File: src/rtl/questionnaire_scorer.sv
// Answer entry, storage and scoring engine: keyed BCD answers are summed in binary after N_Q commits.
// Key response 3 cycles after a rising input; scoring takes N_Q cycles; no backpressure (level keys).
module questionnaire_scorer #(
   parameter int N_Q        = 8,
   parameter int QW         = 4,
   parameter int N_DIG      = 3,
   parameter int SUM_W      = 16,
   parameter int RISK_LIMIT = 500
) (
   input  logic                 ADC_CLK_10,
   input  logic                 RST_N,
   input  logic [9:0]           SW,
   input  logic                 NEXT,
   input  logic                 CLR,
   output logic [4*N_DIG-1:0]   ENTRY_BCD,
   output logic [QW-1:0]        Q_IDX,
   output logic                 BUSY,
   output logic                 DONE,
   output logic [SUM_W-1:0]     SUM,
   output logic                 RISK,
   output logic                 OVF
);

   localparam int EW = 4 * N_DIG;
   localparam int CW = $clog2(N_DIG + 1);

   typedef enum logic [1:0] {S_ENTRY, S_SCORE, S_DONE} state_t;

   state_t          state, state_nxt;
   logic [11:0]     in_s1, in_s2, in_d;
   logic [11:0]     edges;
   logic [9:0]      sw_edge;
   logic            next_ev, clr_ev, digit_ev;
   logic [3:0]      digit;
   logic [CW-1:0]   cnt;
   logic [QW-1:0]   sc_idx;
   logic [EW-1:0]   ans [N_Q];
   logic [EW-1:0]   cur_bcd;
   logic [SUM_W-1:0] sum_nxt;
   logic            last_q, last_sc;

   function automatic logic [SUM_W-1:0] bcd2bin(input logic [EW-1:0] b);
      logic [SUM_W-1:0] v;
      v = '0;
      for (int i = N_DIG - 1; i >= 0; i--)
         v = v * SUM_W'(10) + SUM_W'(b[4*i +: 4]);
      return v;
   endfunction

   // Two-flop synchroniser followed by a one-cycle rising-edge pulse
   always_ff @(posedge ADC_CLK_10 or negedge RST_N) begin
      if (!RST_N) begin
         in_s1 <= '0;
         in_s2 <= '0;
         in_d  <= '0;
      end else begin
         in_s1 <= {CLR, NEXT, SW};
         in_s2 <= in_s1;
         in_d  <= in_s2;
      end
   end

   assign edges    = in_s2 & ~in_d;
   assign sw_edge  = edges[9:0];
   assign next_ev  = edges[10];
   assign clr_ev   = edges[11];
   assign digit_ev = (sw_edge != 10'd0) && ((sw_edge & (sw_edge - 10'd1)) == 10'd0);
   assign last_q   = (Q_IDX == QW'(N_Q - 1));
   assign last_sc  = (sc_idx == QW'(N_Q - 1));

   always_comb begin
      digit   = 4'd0;
      cur_bcd = '0;
      for (int i = 0; i < 10; i++)
         if (sw_edge[i]) digit = 4'(i);
      for (int i = 0; i < N_Q; i++)
         if (sc_idx == QW'(i)) cur_bcd = ans[i];
      sum_nxt = SUM + bcd2bin(cur_bcd);
   end

   always_ff @(posedge ADC_CLK_10 or negedge RST_N) begin
      if (!RST_N) state <= S_ENTRY;
      else        state <= state_nxt;
   end

   always_comb begin
      state_nxt = state;
      case (state)
         S_ENTRY: if (!clr_ev && next_ev && cnt != '0 && last_q) state_nxt = S_SCORE;
         S_SCORE: if (last_sc) state_nxt = S_DONE;
         S_DONE:  if (clr_ev) state_nxt = S_ENTRY;
         default: state_nxt = S_ENTRY;
      endcase
   end

   assign BUSY = (state == S_SCORE);
   assign DONE = (state == S_DONE);

   always_ff @(posedge ADC_CLK_10 or negedge RST_N) begin
      if (!RST_N) begin
         ENTRY_BCD <= '0;
         cnt       <= '0;
         OVF       <= 1'b0;
         Q_IDX     <= '0;
         sc_idx    <= '0;
         SUM       <= '0;
         RISK      <= 1'b0;
         for (int i = 0; i < N_Q; i++) ans[i] <= '0;
      end else begin
         case (state)
            S_ENTRY: begin
               if (clr_ev) begin
                  ENTRY_BCD <= '0;
                  cnt       <= '0;
                  OVF       <= 1'b0;
               end else if (next_ev) begin
                  if (cnt != '0) begin
                     for (int i = 0; i < N_Q; i++)
                        if (Q_IDX == QW'(i)) ans[i] <= ENTRY_BCD;
                     ENTRY_BCD <= '0;
                     cnt       <= '0;
                     OVF       <= 1'b0;
                     if (last_q) begin
                        SUM    <= '0;
                        sc_idx <= '0;
                     end else begin
                        Q_IDX <= Q_IDX + 1'b1;
                     end
                  end
               end else if (digit_ev) begin
                  if (cnt < CW'(N_DIG)) begin
                     ENTRY_BCD <= (ENTRY_BCD << 4) | EW'(digit);
                     cnt       <= cnt + 1'b1;
                  end else begin
                     OVF <= 1'b1;
                  end
               end
            end
            S_SCORE: begin
               SUM    <= sum_nxt;
               sc_idx <= sc_idx + 1'b1;
               // Risk is registered alongside the final accumulation so it is valid on DONE entry
               if (last_sc) RISK <= (sum_nxt >= SUM_W'(RISK_LIMIT));
            end
            S_DONE: begin
               if (clr_ev) begin
                  Q_IDX     <= '0;
                  SUM       <= '0;
                  RISK      <= 1'b0;
                  ENTRY_BCD <= '0;
                  cnt       <= '0;
                  OVF       <= 1'b0;
                  for (int i = 0; i < N_Q; i++) ans[i] <= '0;
               end
            end
            default: ;
         endcase
      end
   end

endmodule

File: config.mk
export PLATFORM = ihp-sg13g2
export DESIGN_NAME = questionnaire_scorer
export DESIGN_NICKNAME = d
export VERILOG_FILES = /design/src/rtl/questionnaire_scorer.sv
export SDC_FILE = /design/constraint.sdc
export NUM_CORES = 1
export LEC_CHECK = 0
export BUFFER_PORTS_ARGS = -buffer_cell sg13g2_buf_4
export CORE_MARGIN = 35
export CORE_UTILIZATION = 35
export DETAILED_ROUTE_END_ITERATION = 8
export HOLD_SLACK_MARGIN = 0.1
export PLACE_DENSITY = 0.62
export SETUP_SLACK_MARGIN = 0.15
export SYNTH_ARGS = -nofsm -noshare
export SYNTH_HDL_FRONTEND = slang
export SYNTH_SLANG_ARGS = --single-unit
File: constraint.sdc
create_clock -name ADC_CLK_10 -period 4.69 [get_ports ADC_CLK_10]
set_input_delay 0.7035 -clock ADC_CLK_10 [delete_from_list [all_inputs] [get_ports ADC_CLK_10]]
set_output_delay 0.7035 -clock ADC_CLK_10 [all_outputs]
set_load 0.05 [all_outputs]
==> results of run 1 <==
## kinds of logic (layout without fill, tap and decap cells)
group           Yosys count  after routing  share of synthesized area
compound gates          260            260                      0.145
xor+xnor                 50             50                     0.0397
buf+inv                 119            254                     0.0606
flops                   174            174                      0.467
mux                      81             81                     0.0859
simple gates            417            417                      0.202
## per-stage QoR
| step | instance area [µm²] | hold WS [ns] | instances |
|---|---|---|---|
| floorplan | 18300 | 0.184 | 1101 |
| global placement | 18800 | 0.184 | 1163 |
| detailed placement | 18800 | 0.184 | 1163 |
| CTS | 20400 | 0.192 | 1226 |
| global route | 20400 | 0.195 | 1236 |
| finish | 20400 | 0.191 | 1236 |
## sequential cells by signal (all words and copies together), names as in the netlist, 4 cells and up
name,flops
Q_IDX,4
in_d,12
ENTRY_BCD,12
in_s1,12
SUM,16
ans,96
in_s2,12
sc_idx,4
## worst reg2reg max path: cells and delay by family, from the launching register on
kind,cells,stage delay (ns)
and+or+nand+nor,5,0.80
AOI/OAI and AO/OA,8,1.11
buffers and inverters,3,0.58
muxes,3,0.71
DFF,1,0.24
xor gates and xnor gates,3,0.64
## final timing paths
check                          start         to  slack (ns)  depth (start not counted)
max                        sc_idx[1]    SUM[14]        0.51                         22
min                         in_s1[3]   in_s2[3]        0.19                          0
max reg2reg                sc_idx[1]    SUM[14]        0.51                         22
min reg2reg                 in_s1[3]   in_s2[3]        0.19                          0
max in group asynchronous      RST_N     SUM[8]        3.15                          5
min in group asynchronous      RST_N  in_s2[10]        0.72                          2
## layout by cell type (no fill, tap or decap), drive strengths merged
master	count
xor2	11
nor3	30
o21ai	133
a21o	25
nand3b	17
and4	3
or4	4
nand3	22
a22oi	20
nor2b	29
buf	205
inv	49
or2	17
and2	40
xnor2	39
mux4	5
nand4	7
and3	4
dfrbpq	174
nand2b	30
a221oi	26
a21oi	56
mux2	76
nand2	146
or3	8
nor2	50
nor4	10
## report_power, final
| part | internal (W) | switching, W | total (W) |
|---|---|---|---|
| combinational | 0.000774 | 0.00110 | 0.00188 |
| sequential | 0.00244 | 0.000157 | 0.00260 |
| clock | 0.00102 | 0.000494 | 0.00152 |
## cell type report
class	instances	area (µm²)	share of cell area
Sequential cell	174	8520	0.417
Timing Repair Buffer	156	1520	0.0742
Clock buffer	49	1500	0.0736
Inverter	35	192	0.00941
Multi-Input combinational cell	808	8630	0.422
Clock inverter	14	76.2	0.00373
## per-layer routing
| layer | global-route usage | vias up | routed length [µm] |
|---|---|---|---|
| Metal5 | 0 | - | 0 |
| Metal4 | 0.000614 | 0 | 927 |
| Metal3 | 0.0855 | 167 | 16100 |
| Metal2 | 0.128 | 3814 | 18800 |
| Metal1 | - | 4216 | - |
## repair_timing
action	CTS	global route
setup buffers	0	10
setup endpoints to repair	0	4
hold endpoints to repair	0	0
==> results.sh, run 1 <==
export IMPL_detailed_place_hpwl_mm=28.2
export IMPL_h_tree_lvl_count=5
export IMPL_fp_row_count=59
export IMPL_cp_data_required_time_ns=4.94
export IMPL_globalRouteOverflowTotal=0
export IMPL_crit_path_cell_trace="buf_1 > mux2_1 > mux4_1 > nand2_2 > a22oi_1 > o21ai_1 > xor2_1 > buf_1 > xnor2_1 > mux2_1 > a22oi_1 > nand2_1 > xnor2_1 > nor2_1 > a221oi_1 > buf_2 > a21oi_2 > o21ai_1 > nor4_2 > nand3_1 > a21o_1 > a21o_1"
export IMPL_tns_setup_ns=0
export IMPL_post_synth_main_area_contributors="sg13g2_dfrbpq_1 47%, sg13g2_mux2_1 7.6%, sg13g2_o21ai_1 6.6%"
export IMPL_outcome="finished, violations left"
export IMPL_yosys_most_used_dff="sg13g2_dfrbpq_1"
export IMPL_place_port_buffers=49
export IMPL_route_detailed_drc=0
export IMPL_detail_route_first_pass_iterations=5
export IMPL_grt_first_pass_wirelength_mm=55.8
export IMPL_totalPowerFinal_w=0.00600
export IMPL_gp_congestion=0.488
export IMPL_post_synth_instance_area_um2=18300
export IMPL_post_synth_cell_types=38
export IMPL_grt_util_all_layers=0.0524
export IMPL_synthesis_warnings=1
export IMPL_finalMaxSlewViolations=0
export IMPL_worstHoldPathType="flip-flop to flip-flop"
export IMPL_finalClockSkew_ns=0.0119
export IMPL_setup_cp_type="flip-flop to flip-flop"
export IMPL_grt_antenna_before_repair=0
export IMPL_cell_types_with_the_highest_counts_after_synthesis="174 x sg13g2_dfrbpq_1, 142 x sg13g2_nand2_1, 133 x sg13g2_o21ai_1"
export IMPL_syn_nets=1115
export IMPL_clock_fmax_mhz=239
export IMPL_route_vias_total=8197
export IMPL_drt_initial_drc_count=398
export IMPL_clock_sinks=174
export IMPL_worst_pin_slew_ns=0.434
export IMPL_grt_max_degree=17
export IMPL_vdd_ir_drop_worst_v=0.00354
export IMPL_utilization=0.402
export IMPL_n_tap_cell=0
export IMPL_final_setup_worst_slack_ns=0.506
export IMPL_core_region_area_um2=50800
export IMPL_timing_critical_path_arrival_ns=4.44
export IMPL_wl_mm=35.8
export IMPL_layout_filler_cells=3149
export IMPL_post_place_ws_ns=0.439
export IMPL_worst_skew_pair_late_latency_ns=0.37
export IMPL_quantity_of_hold_fixing_buffers_added_after_cts=0
export IMPL_cpLargestDelayFamily="compound AO/OA/AOI/OAI gates"
export IMPL_final_clock_period_utilization_by_the_worst_path=0.892
export IMPL_crit_path_max_incr_delay_ns=0.28
export IMPL_yosys_cell_count_top_type="sg13g2_dfrbpq_1"
export IMPL_antenna_cells_inserted=0
export IMPL_vias_in_the_first_global_route=8211
export IMPL_drive_gt1_frac=0.0987
export IMPL_path_clk_slew_ns=0.03
export IMPL_tritoncts_clock_tree="built"
export IMPL_cts_bufs_inserted=49
export IMPL_initial_core_util=0.359
export IMPL_powerDensity_nw_per_um2=293
export IMPL_avgSynthCellArea_um2=16.6
export IMPL_critical_path_startpoint_type="flip-flop"
export IMPL_drt_vias_per_instance=6.63
export IMPL_failed_checks="fanout limit"
export IMPL_type_of_destination_of_the_critical_path="flip-flop"
export IMPL_rsz0062_at_grt="false"
export IMPL_drv_fanout=1
export IMPL_maxCapViolations=0
export IMPL_period_minus_slack_ns=4.18
export IMPL_critical_path_top_delay_cell="sg13g2_mux4_1"
export IMPL_ant_nets=0
export IMPL_clock_path_buffers=3
export IMPL_nNetsFinal=1238
export IMPL_ys_ff_latch=174
export IMPL_dieHeight_um=298
export IMPL_worst_path_max_fanout=7
export IMPL_die_width_um=298
export IMPL_fp_dieArea_um2=89100
export IMPL_setup_viol_count_final=0
export IMPL_synthDominantAreaCellType="sg13g2_dfrbpq_1"
export IMPL_timing_max_slew_rel_slack=0.827
export IMPL_cts_repair_resized=0
export IMPL_clock_root_buffer="sg13g2_buf_8"
export IMPL_p_leak_nw=2020
export IMPL_finalHoldViolCount=0
export IMPL_boundaryPins=50
export IMPL_critical_path_n_buffers_inverters=3
export IMPL_synthesis_instances=1101
export IMPL_yosysSeqAreaShare=0.467
export IMPL_wl_per_cell_um=29.0
export IMPL_synth_top_area_share=0.467
export IMPL_syn_to_final_growth_pct=12.0
No activity file was read; power rests on OpenSTA's default activity.
==> run 2, diff against run 1 <==
--- a/config.mk
+++ b/config.mk
@@ -5,12 +5,12 @@
 export SDC_FILE = /design/constraint.sdc
 export NUM_CORES = 1
 export LEC_CHECK = 0
-export BUFFER_PORTS_ARGS = -buffer_cell sg13g2_buf_4
+export BUFFER_PORTS_ARGS = -buffer_cell sg13g2_buf_2
 export CORE_MARGIN = 35
 export CORE_UTILIZATION = 35
 export DETAILED_ROUTE_END_ITERATION = 8
 export HOLD_SLACK_MARGIN = 0.1
-export PLACE_DENSITY = 0.62
+export PLACE_DENSITY = 0.53
 export SETUP_SLACK_MARGIN = 0.15
 export SYNTH_ARGS = -nofsm -noshare
 export SYNTH_HDL_FRONTEND = slang
==> run 2 against run 1 <==
Net effect:
- the flow still finishes with violations (fanout limit)
- power shrank 0.52%
- global-route usage grew 0.15 points
- combinational power shrank 2%
- non-clock buffer count grew 1
- critical path depth shrank 1
- setup slack gained 0.064 ns
- design area shrank 1.4%
- wire length grew 2.6%
- sequential cell count is the same
- clock power is essentially flat
- utilization shrank 0.55 points
- largest cell class unchanged
==> results.sh, run 2 (synthesis results as in run 1) <==
export IMPL_vdd_ir_drop_worst_v=0.00442
export IMPL_reg_to_reg_setup_timing_slack_ns=0.57
export IMPL_quantity_of_hold_fixing_buffers_added_after_cts=0
export IMPL_power_sequential_fraction=0.434
export IMPL_worst_skew_pair_late_latency_ns=0.38
export IMPL_boundaryPins=50
export IMPL_clock_path_buffers=3
export IMPL_finalClockSkew_ns=0.0115
export IMPL_crit_path_max_incr_delay_ns=0.29
export IMPL_combinationalPowerShare=0.309
export IMPL_maxCapViolations=0
export IMPL_drt_initial_drc_count=354
export IMPL_cp_data_required_time_ns=4.95
export IMPL_most_frequent_cells_in_the_layout="174 x sg13g2_dfrbpq_1, 142 x sg13g2_nand2_1, 133 x sg13g2_o21ai_1"
export IMPL_crit_path_cell_trace="buf_1 > mux2_1 > and4_1 > a221oi_1 > nand2_2 > xor2_1 > buf_1 > mux2_1 > a221oi_1 > xnor2_1 > nand2_1 > a221oi_1 > nand2b_1 > a221oi_1 > buf_2 > a21oi_2 > o21ai_1 > nor4_2 > nand3_1 > a21o_1 > a21o_1"
export IMPL_post_place_ws_ns=0.461
export IMPL_layout_filler_cells=3202
export IMPL_totalPowerFinal_w=0.00596
export IMPL_grt_first_pass_wirelength_mm=56.9
export IMPL_p_leak_nw=2020
export IMPL_timing_hold_worst_start="in_s1[10]"
export IMPL_detail_route_first_pass_iterations=5
export IMPL_fp_row_count=59
export IMPL_detailed_place_hpwl_mm=28.7
export IMPL_critical_path_top_delay_cell="sg13g2_a221oi_1"
export IMPL_n_tap_cell=0
export IMPL_antenna_cells_inserted=0
export IMPL_core_region_area_um2=50800
export IMPL_vias_in_the_first_global_route=8348
export IMPL_wl_per_cell_um=29.7
export IMPL_tns_setup_ns=0
export IMPL_finalMaxSlewViolations=0
export IMPL_wl_mm=36.8
export IMPL_most_flops_register="ans"
export IMPL_clock_root_buffer="sg13g2_buf_8"
export IMPL_setup_cp_type="flip-flop to flip-flop"
export IMPL_place_port_buffers=49
export IMPL_clock_fmax_mhz=243
export IMPL_initial_core_util=0.359
export IMPL_int_pwr_w=0.00421
export IMPL_powerDensity_nw_per_um2=296
export IMPL_tritoncts_clock_tree="built"
export IMPL_dieHeight_um=298
export IMPL_worstHoldPathType="flip-flop to flip-flop"
export IMPL_final_common_cell="sg13g2_dfrbpq_1"
export IMPL_grt_max_degree=17
export IMPL_timing_max_slew_rel_slack=0.796
export IMPL_syn_to_final_growth_pct=10.4
export IMPL_proportion_of_power_drawn_by_the_clock_network=0.257
export IMPL_worst_path_max_fanout=8
export IMPL_critical_path_startpoint_type="flip-flop"
export IMPL_grt_util_all_layers=0.0539
export IMPL_drt_vias_per_instance=6.45
export IMPL_route_detailed_drc=0
export IMPL_min_delay_path_depth=0
export IMPL_timing_critical_path_arrival_ns=4.38
export IMPL_drive_gt1_frac=0.0986
export IMPL_setup_viol_count_final=0
export IMPL_timing_rr_end="SUM[14]"
export IMPL_finalInstanceArea_um2=20200
export IMPL_final_setup_worst_slack_ns=0.570
export IMPL_switching_power_w=0.00176
export IMPL_worst_path_most_repeated_cell="sg13g2_a221oi_1"
export IMPL_power_switching_fraction=0.294
export IMPL_dpl_instance_area_um2=18500
export IMPL_nNetsFinal=1239
export IMPL_cts_bufs_inserted=49
export IMPL_rsz0062_at_grt="false"
export IMPL_layout_top_registers="ans x96, SUM x16"
export IMPL_path_clk_slew_ns=0.03
export IMPL_ant_nets=0
export IMPL_regToRegStartpoint="sc_idx[2]"
export IMPL_final_clock_period_utilization_by_the_worst_path=0.878
export IMPL_worst_pin_slew_ns=0.512
export IMPL_h_tree_lvl_count=5
export IMPL_period_minus_slack_ns=4.12
export IMPL_clock_sinks=174
export IMPL_fp_dieArea_um2=89100
export IMPL_gp_congestion=0.485
export IMPL_cts_repair_resized=0
export IMPL_finalHoldViolCount=0
export IMPL_route_vias_total=7975
export IMPL_largest_register_ff_count=96
export IMPL_die_width_um=298
export IMPL_grt_antenna_before_repair=0
export IMPL_type_of_destination_of_the_critical_path="flip-flop"
export IMPL_holdPathEnd="in_s2[10]"
export IMPL_drv_fanout=1
export IMPL_outcome="finished, violations left"
export IMPL_failed_checks="fanout limit"
export IMPL_globalRouteOverflowTotal=0
export IMPL_ff2ff_path_depth=21
==> run 2: critical path: cells and delay by family, from the launching register on <==
family | cells | cell delay [ns]
flops | 1 | 0.27
compound gates | 8 | 1.34
simple gates | 6 | 0.96
buf+inv | 3 | 0.55
xor+xnor | 2 | 0.46
mux | 2 | 0.43
==> run 2: cell type report <==
class,count,area [µm²],area share
Clock inverter,14,76.2,0.00378
Timing Repair Buffer,157,1240,0.0614
Sequential cell,174,8520,0.423
Multi-Input combinational cell,808,8630,0.428
Inverter,35,192,0.00954
Clock buffer,49,1500,0.0746
==> run 2: worst max-delay path by stage <==
stage          startpoint  cells past startpoint      end
6_report        sc_idx[2]                     21  SUM[14]
5_1_grt         sc_idx[1]                     23  SUM[14]
4_1_cts         sc_idx[1]                     22  SUM[14]
3_5_place_dp    sc_idx[1]                     22  SUM[14]
3_3_place_gp    sc_idx[1]                     22  SUM[14]
2_1_floorplan   sc_idx[1]                     23  SUM[14]
==> run 2: stage by stage <==
stage               std cells  hold WS, ns   util
detailed placement       1163        0.184  0.364
global route             1237        0.192  0.397
finish                   1237        0.190  0.397
CTS                      1226        0.192  0.395
floorplan                1101        0.184      -
global placement         1163        0.185  0.364
==> run 2: power groups by stage <==
| stage | logic, W | registers [W] | clock network (W) |
|---|---|---|---|
| floorplan | 0.00140 | 0.00266 | 0 |
| global placement | 0.00184 | 0.00261 | 0 |
| detailed placement | 0.00184 | 0.00261 | 0 |
| CTS | 0.00185 | 0.00259 | 0.00155 |
| global route | 0.00205 | 0.00262 | 0.00162 |
| finish | 0.00184 | 0.00259 | 0.00153 |
==> run 2: repair_timing <==
action | 4_1_cts | 5_1_grt
hold endpoints to repair | 0 | 0
setup buffers | 0 | 11
endpoints found under the setup margin | 0 | 6
==> run 2: layer usage <==
metal	up-vias	global-route usage	share of wire	routed length (µm)
Metal2	3652	0.130	0.53	19500
Metal3	108	0.0892	0.45	16700
Metal4	0	0	0.016	581
Metal5	-	0	0	0
Metal1	4215	-	-	-
==> run 3, diff against run 2 <==
--- a/config.mk
+++ b/config.mk
@@ -11,6 +11,7 @@
 export DETAILED_ROUTE_END_ITERATION = 8
 export HOLD_SLACK_MARGIN = 0.1
 export PLACE_DENSITY = 0.53
+export RECOVER_POWER = 25
 export SETUP_SLACK_MARGIN = 0.15
 export SYNTH_ARGS = -nofsm -noshare
 export SYNTH_HDL_FRONTEND = slang
==> constraint.sdc (replaced) <==
create_clock -name ADC_CLK_10 -period 4.69 [get_ports ADC_CLK_10]
set_input_delay 0.7035 -clock ADC_CLK_10 [delete_from_list [all_inputs] [get_ports ADC_CLK_10]]
set_output_delay 0.7035 -clock ADC_CLK_10 [all_outputs]
set_load 0.02 [all_outputs]
==> run 3 against run 2 <==
Net effect:
- the run still ends with fanout limit unresolved
- global-route usage about the same
- maximum frequency decreased by 1.2%
- first-iteration DRC count increased by 1.1%
==> results.sh, run 3 (synthesis results as in run 1) <==
export IMPL_outcome="finished, violations left"
export IMPL_failed_checks="fanout limit"
export IMPL_finalInstanceArea_um2=20200
export IMPL_rsz0062_at_grt="false"
export IMPL_critical_path_n_buffers_inverters=4
export IMPL_most_flops_register="ans"
export IMPL_clock_path_buffers=3
export IMPL_crit_path_cell_trace="buf_2 > buf_1 > nand2b_1 > o21ai_1 > a21o_1 > o21ai_1 > o21ai_1 > xor2_1 > buf_1 > xnor2_1 > mux2_1 > a22oi_1 > o21ai_1 > xnor2_1 > or2_1 > nor3_2 > or3_1 > o21ai_1 > nor4_2 > buf_2 > nand3_1 > a21o_1 > a21o_1"
export IMPL_detailed_place_hpwl_mm=28.7
export IMPL_fp_dieArea_um2=89100
export IMPL_clock_sinks=174
export IMPL_largest_register_ff_count=96
export IMPL_drt_initial_drc_count=358
export IMPL_setup_viol_count_final=0
export IMPL_period_minus_slack_ns=4.17
export IMPL_n_tap_cell=0
export IMPL_dieHeight_um=298
export IMPL_grt_util_all_layers=0.0543
export IMPL_globalRouteOverflowTotal=0
export IMPL_gp_congestion=0.484
export IMPL_route_detailed_drc=0
export IMPL_detail_route_first_pass_iterations=4
export IMPL_worstHoldPathType="flip-flop to flip-flop"
export IMPL_vias_in_the_first_global_route=8359
export IMPL_route_vias_total=8056
export IMPL_antenna_cells_inserted=0
export IMPL_boundaryPins=50
export IMPL_finalHoldViolCount=0
export IMPL_finalMaxSlewViolations=0
export IMPL_clock_root_buffer="sg13g2_buf_8"
export IMPL_final_clock_period_utilization_by_the_worst_path=0.889
export IMPL_worst_pin_slew_ns=0.521
export IMPL_wl_mm=37.1
export IMPL_wl_metal4_um=414
export IMPL_maxCapViolations=0
export IMPL_grt_first_pass_wirelength_mm=57.4
export IMPL_place_port_buffers=49
export IMPL_vdd_ir_drop_worst_v=0.0109
export IMPL_type_of_destination_of_the_critical_path="flip-flop"
export IMPL_timing_critical_path_arrival_ns=4.42
export IMPL_cpLargestDelayFamily="compound AO/OA/AOI/OAI gates"
export IMPL_powerDensity_nw_per_um2=292
export IMPL_path_clk_slew_ns=0.03
export IMPL_die_width_um=298
export IMPL_tritoncts_clock_tree="built"
export IMPL_crit_path_max_incr_delay_ns=0.31
export IMPL_reg_to_reg_setup_timing_slack_ns=0.52
export IMPL_dpl_instance_area_um2=18500
export IMPL_h_tree_lvl_count=5
export IMPL_worst_skew_pair_late_latency_ns=0.37
export IMPL_ant_nets=0
export IMPL_initial_core_util=0.359
export IMPL_layout_filler_cells=3164
export IMPL_wl_per_cell_um=29.8
export IMPL_syn_to_final_growth_pct=10.8
export IMPL_critical_path_startpoint_type="flip-flop"
export IMPL_nNetsFinal=1246
export IMPL_totalPowerFinal_w=0.00590
export IMPL_fp_row_count=59
export IMPL_drt_vias_per_instance=6.48
export IMPL_area_of_combinational_cells_with_multiple_inputs_um2=8640
export IMPL_most_frequent_cells_in_the_layout="174 x sg13g2_dfrbpq_1, 142 x sg13g2_nand2_1, 133 x sg13g2_o21ai_1"
export IMPL_cp_data_required_time_ns=4.94
export IMPL_drive_gt1_frac=0.0989
export IMPL_cts_bufs_inserted=49
export IMPL_detail_route_wirelength_metal2_mm=19.8
export IMPL_tns_setup_ns=0
export IMPL_layout_area_seq_um2=8520
export IMPL_finalClockSkew_ns=0.00764
export IMPL_critical_path_top_delay_cell="sg13g2_dfrbpq_1"
export IMPL_setup_cp_type="flip-flop to flip-flop"
export IMPL_metal3_wire_len_mm=16.9
export IMPL_layout_top_registers="ans x96, SUM x16"
export IMPL_p_leak_nw=2020
export IMPL_worst_path_most_repeated_cell="sg13g2_o21ai_1"
export IMPL_core_region_area_um2=50800
export IMPL_worst_path_max_fanout=8
export IMPL_drv_fanout=1
export IMPL_grt_antenna_before_repair=0
export IMPL_grt_max_degree=17
export IMPL_timing_max_slew_rel_slack=0.792
export IMPL_clock_fmax_mhz=240
export IMPL_final_common_cell="sg13g2_dfrbpq_1"
==> run 3: cell count changes in the layout (fill, tap and decap cells not counted), sizes merged <==
cell and delta:
buf +7
==> run 3: cell type report <==
cell class / instances / share of cell area
multi-input combinational: 808 / 0.427
sequential: 174 / 0.421
clock buffer: 49 / 0.0744
timing repair buffer: 164 / 0.0640
inverter: 35 / 0.00951
clock inverter: 14 / 0.00377
==> run 3: report_power, final <==
group	switching, W	internal [W]
combinational	0.00103	0.000747
sequential	0.000145	0.00244
clock	0.000513	0.00102
==> run 3: final timing paths <==
| kind | start | to | cells after the start |
|---|---|---|---|
| setup / recovery | sc_idx[1] | SUM[14] | 23 |
| hold / removal | in_s1[10] | in_s2[10] | 0 |
| setup reg to reg | sc_idx[1] | SUM[14] | 23 |
| max in group asynchronous | RST_N | ans[66] | 7 |
| min in group asynchronous | RST_N | in_s1[7] | 2 |
| hold reg to reg | in_s1[10] | in_s2[10] | 0 |
==> run 3: metrics by stage <==
step,util,cells,hold WS [ns],worst slack [ns]
2_1_floorplan,-,1101,0.184,1.23
3_3_place_gp,0.365,1169,0.184,0.410
3_5_place_dp,0.365,1169,0.184,0.338
4_1_cts,0.396,1232,0.195,0.326
5_1_grt,0.398,1244,0.196,0.125
6_report,0.398,1244,0.193,0.520
==> run 3: metal layers <==
| metal | track usage | vias up | part of all wire |
|---|---|---|---|
| Metal5 | 0 | - | 0 |
| Metal4 | 0 | 0 | 0.011 |
| Metal3 | 0.0912 | 89 | 0.46 |
| Metal2 | 0.129 | 3740 | 0.53 |
| Metal1 | - | 4227 | - |
==> run 3: what timing repair did <==
item,in CTS,in global routing
hold buffers,0,0
setup endpoints to repair,0,8
endpoints found under the hold margin,0,0
resized for setup,0,1
setup buffers,0,12
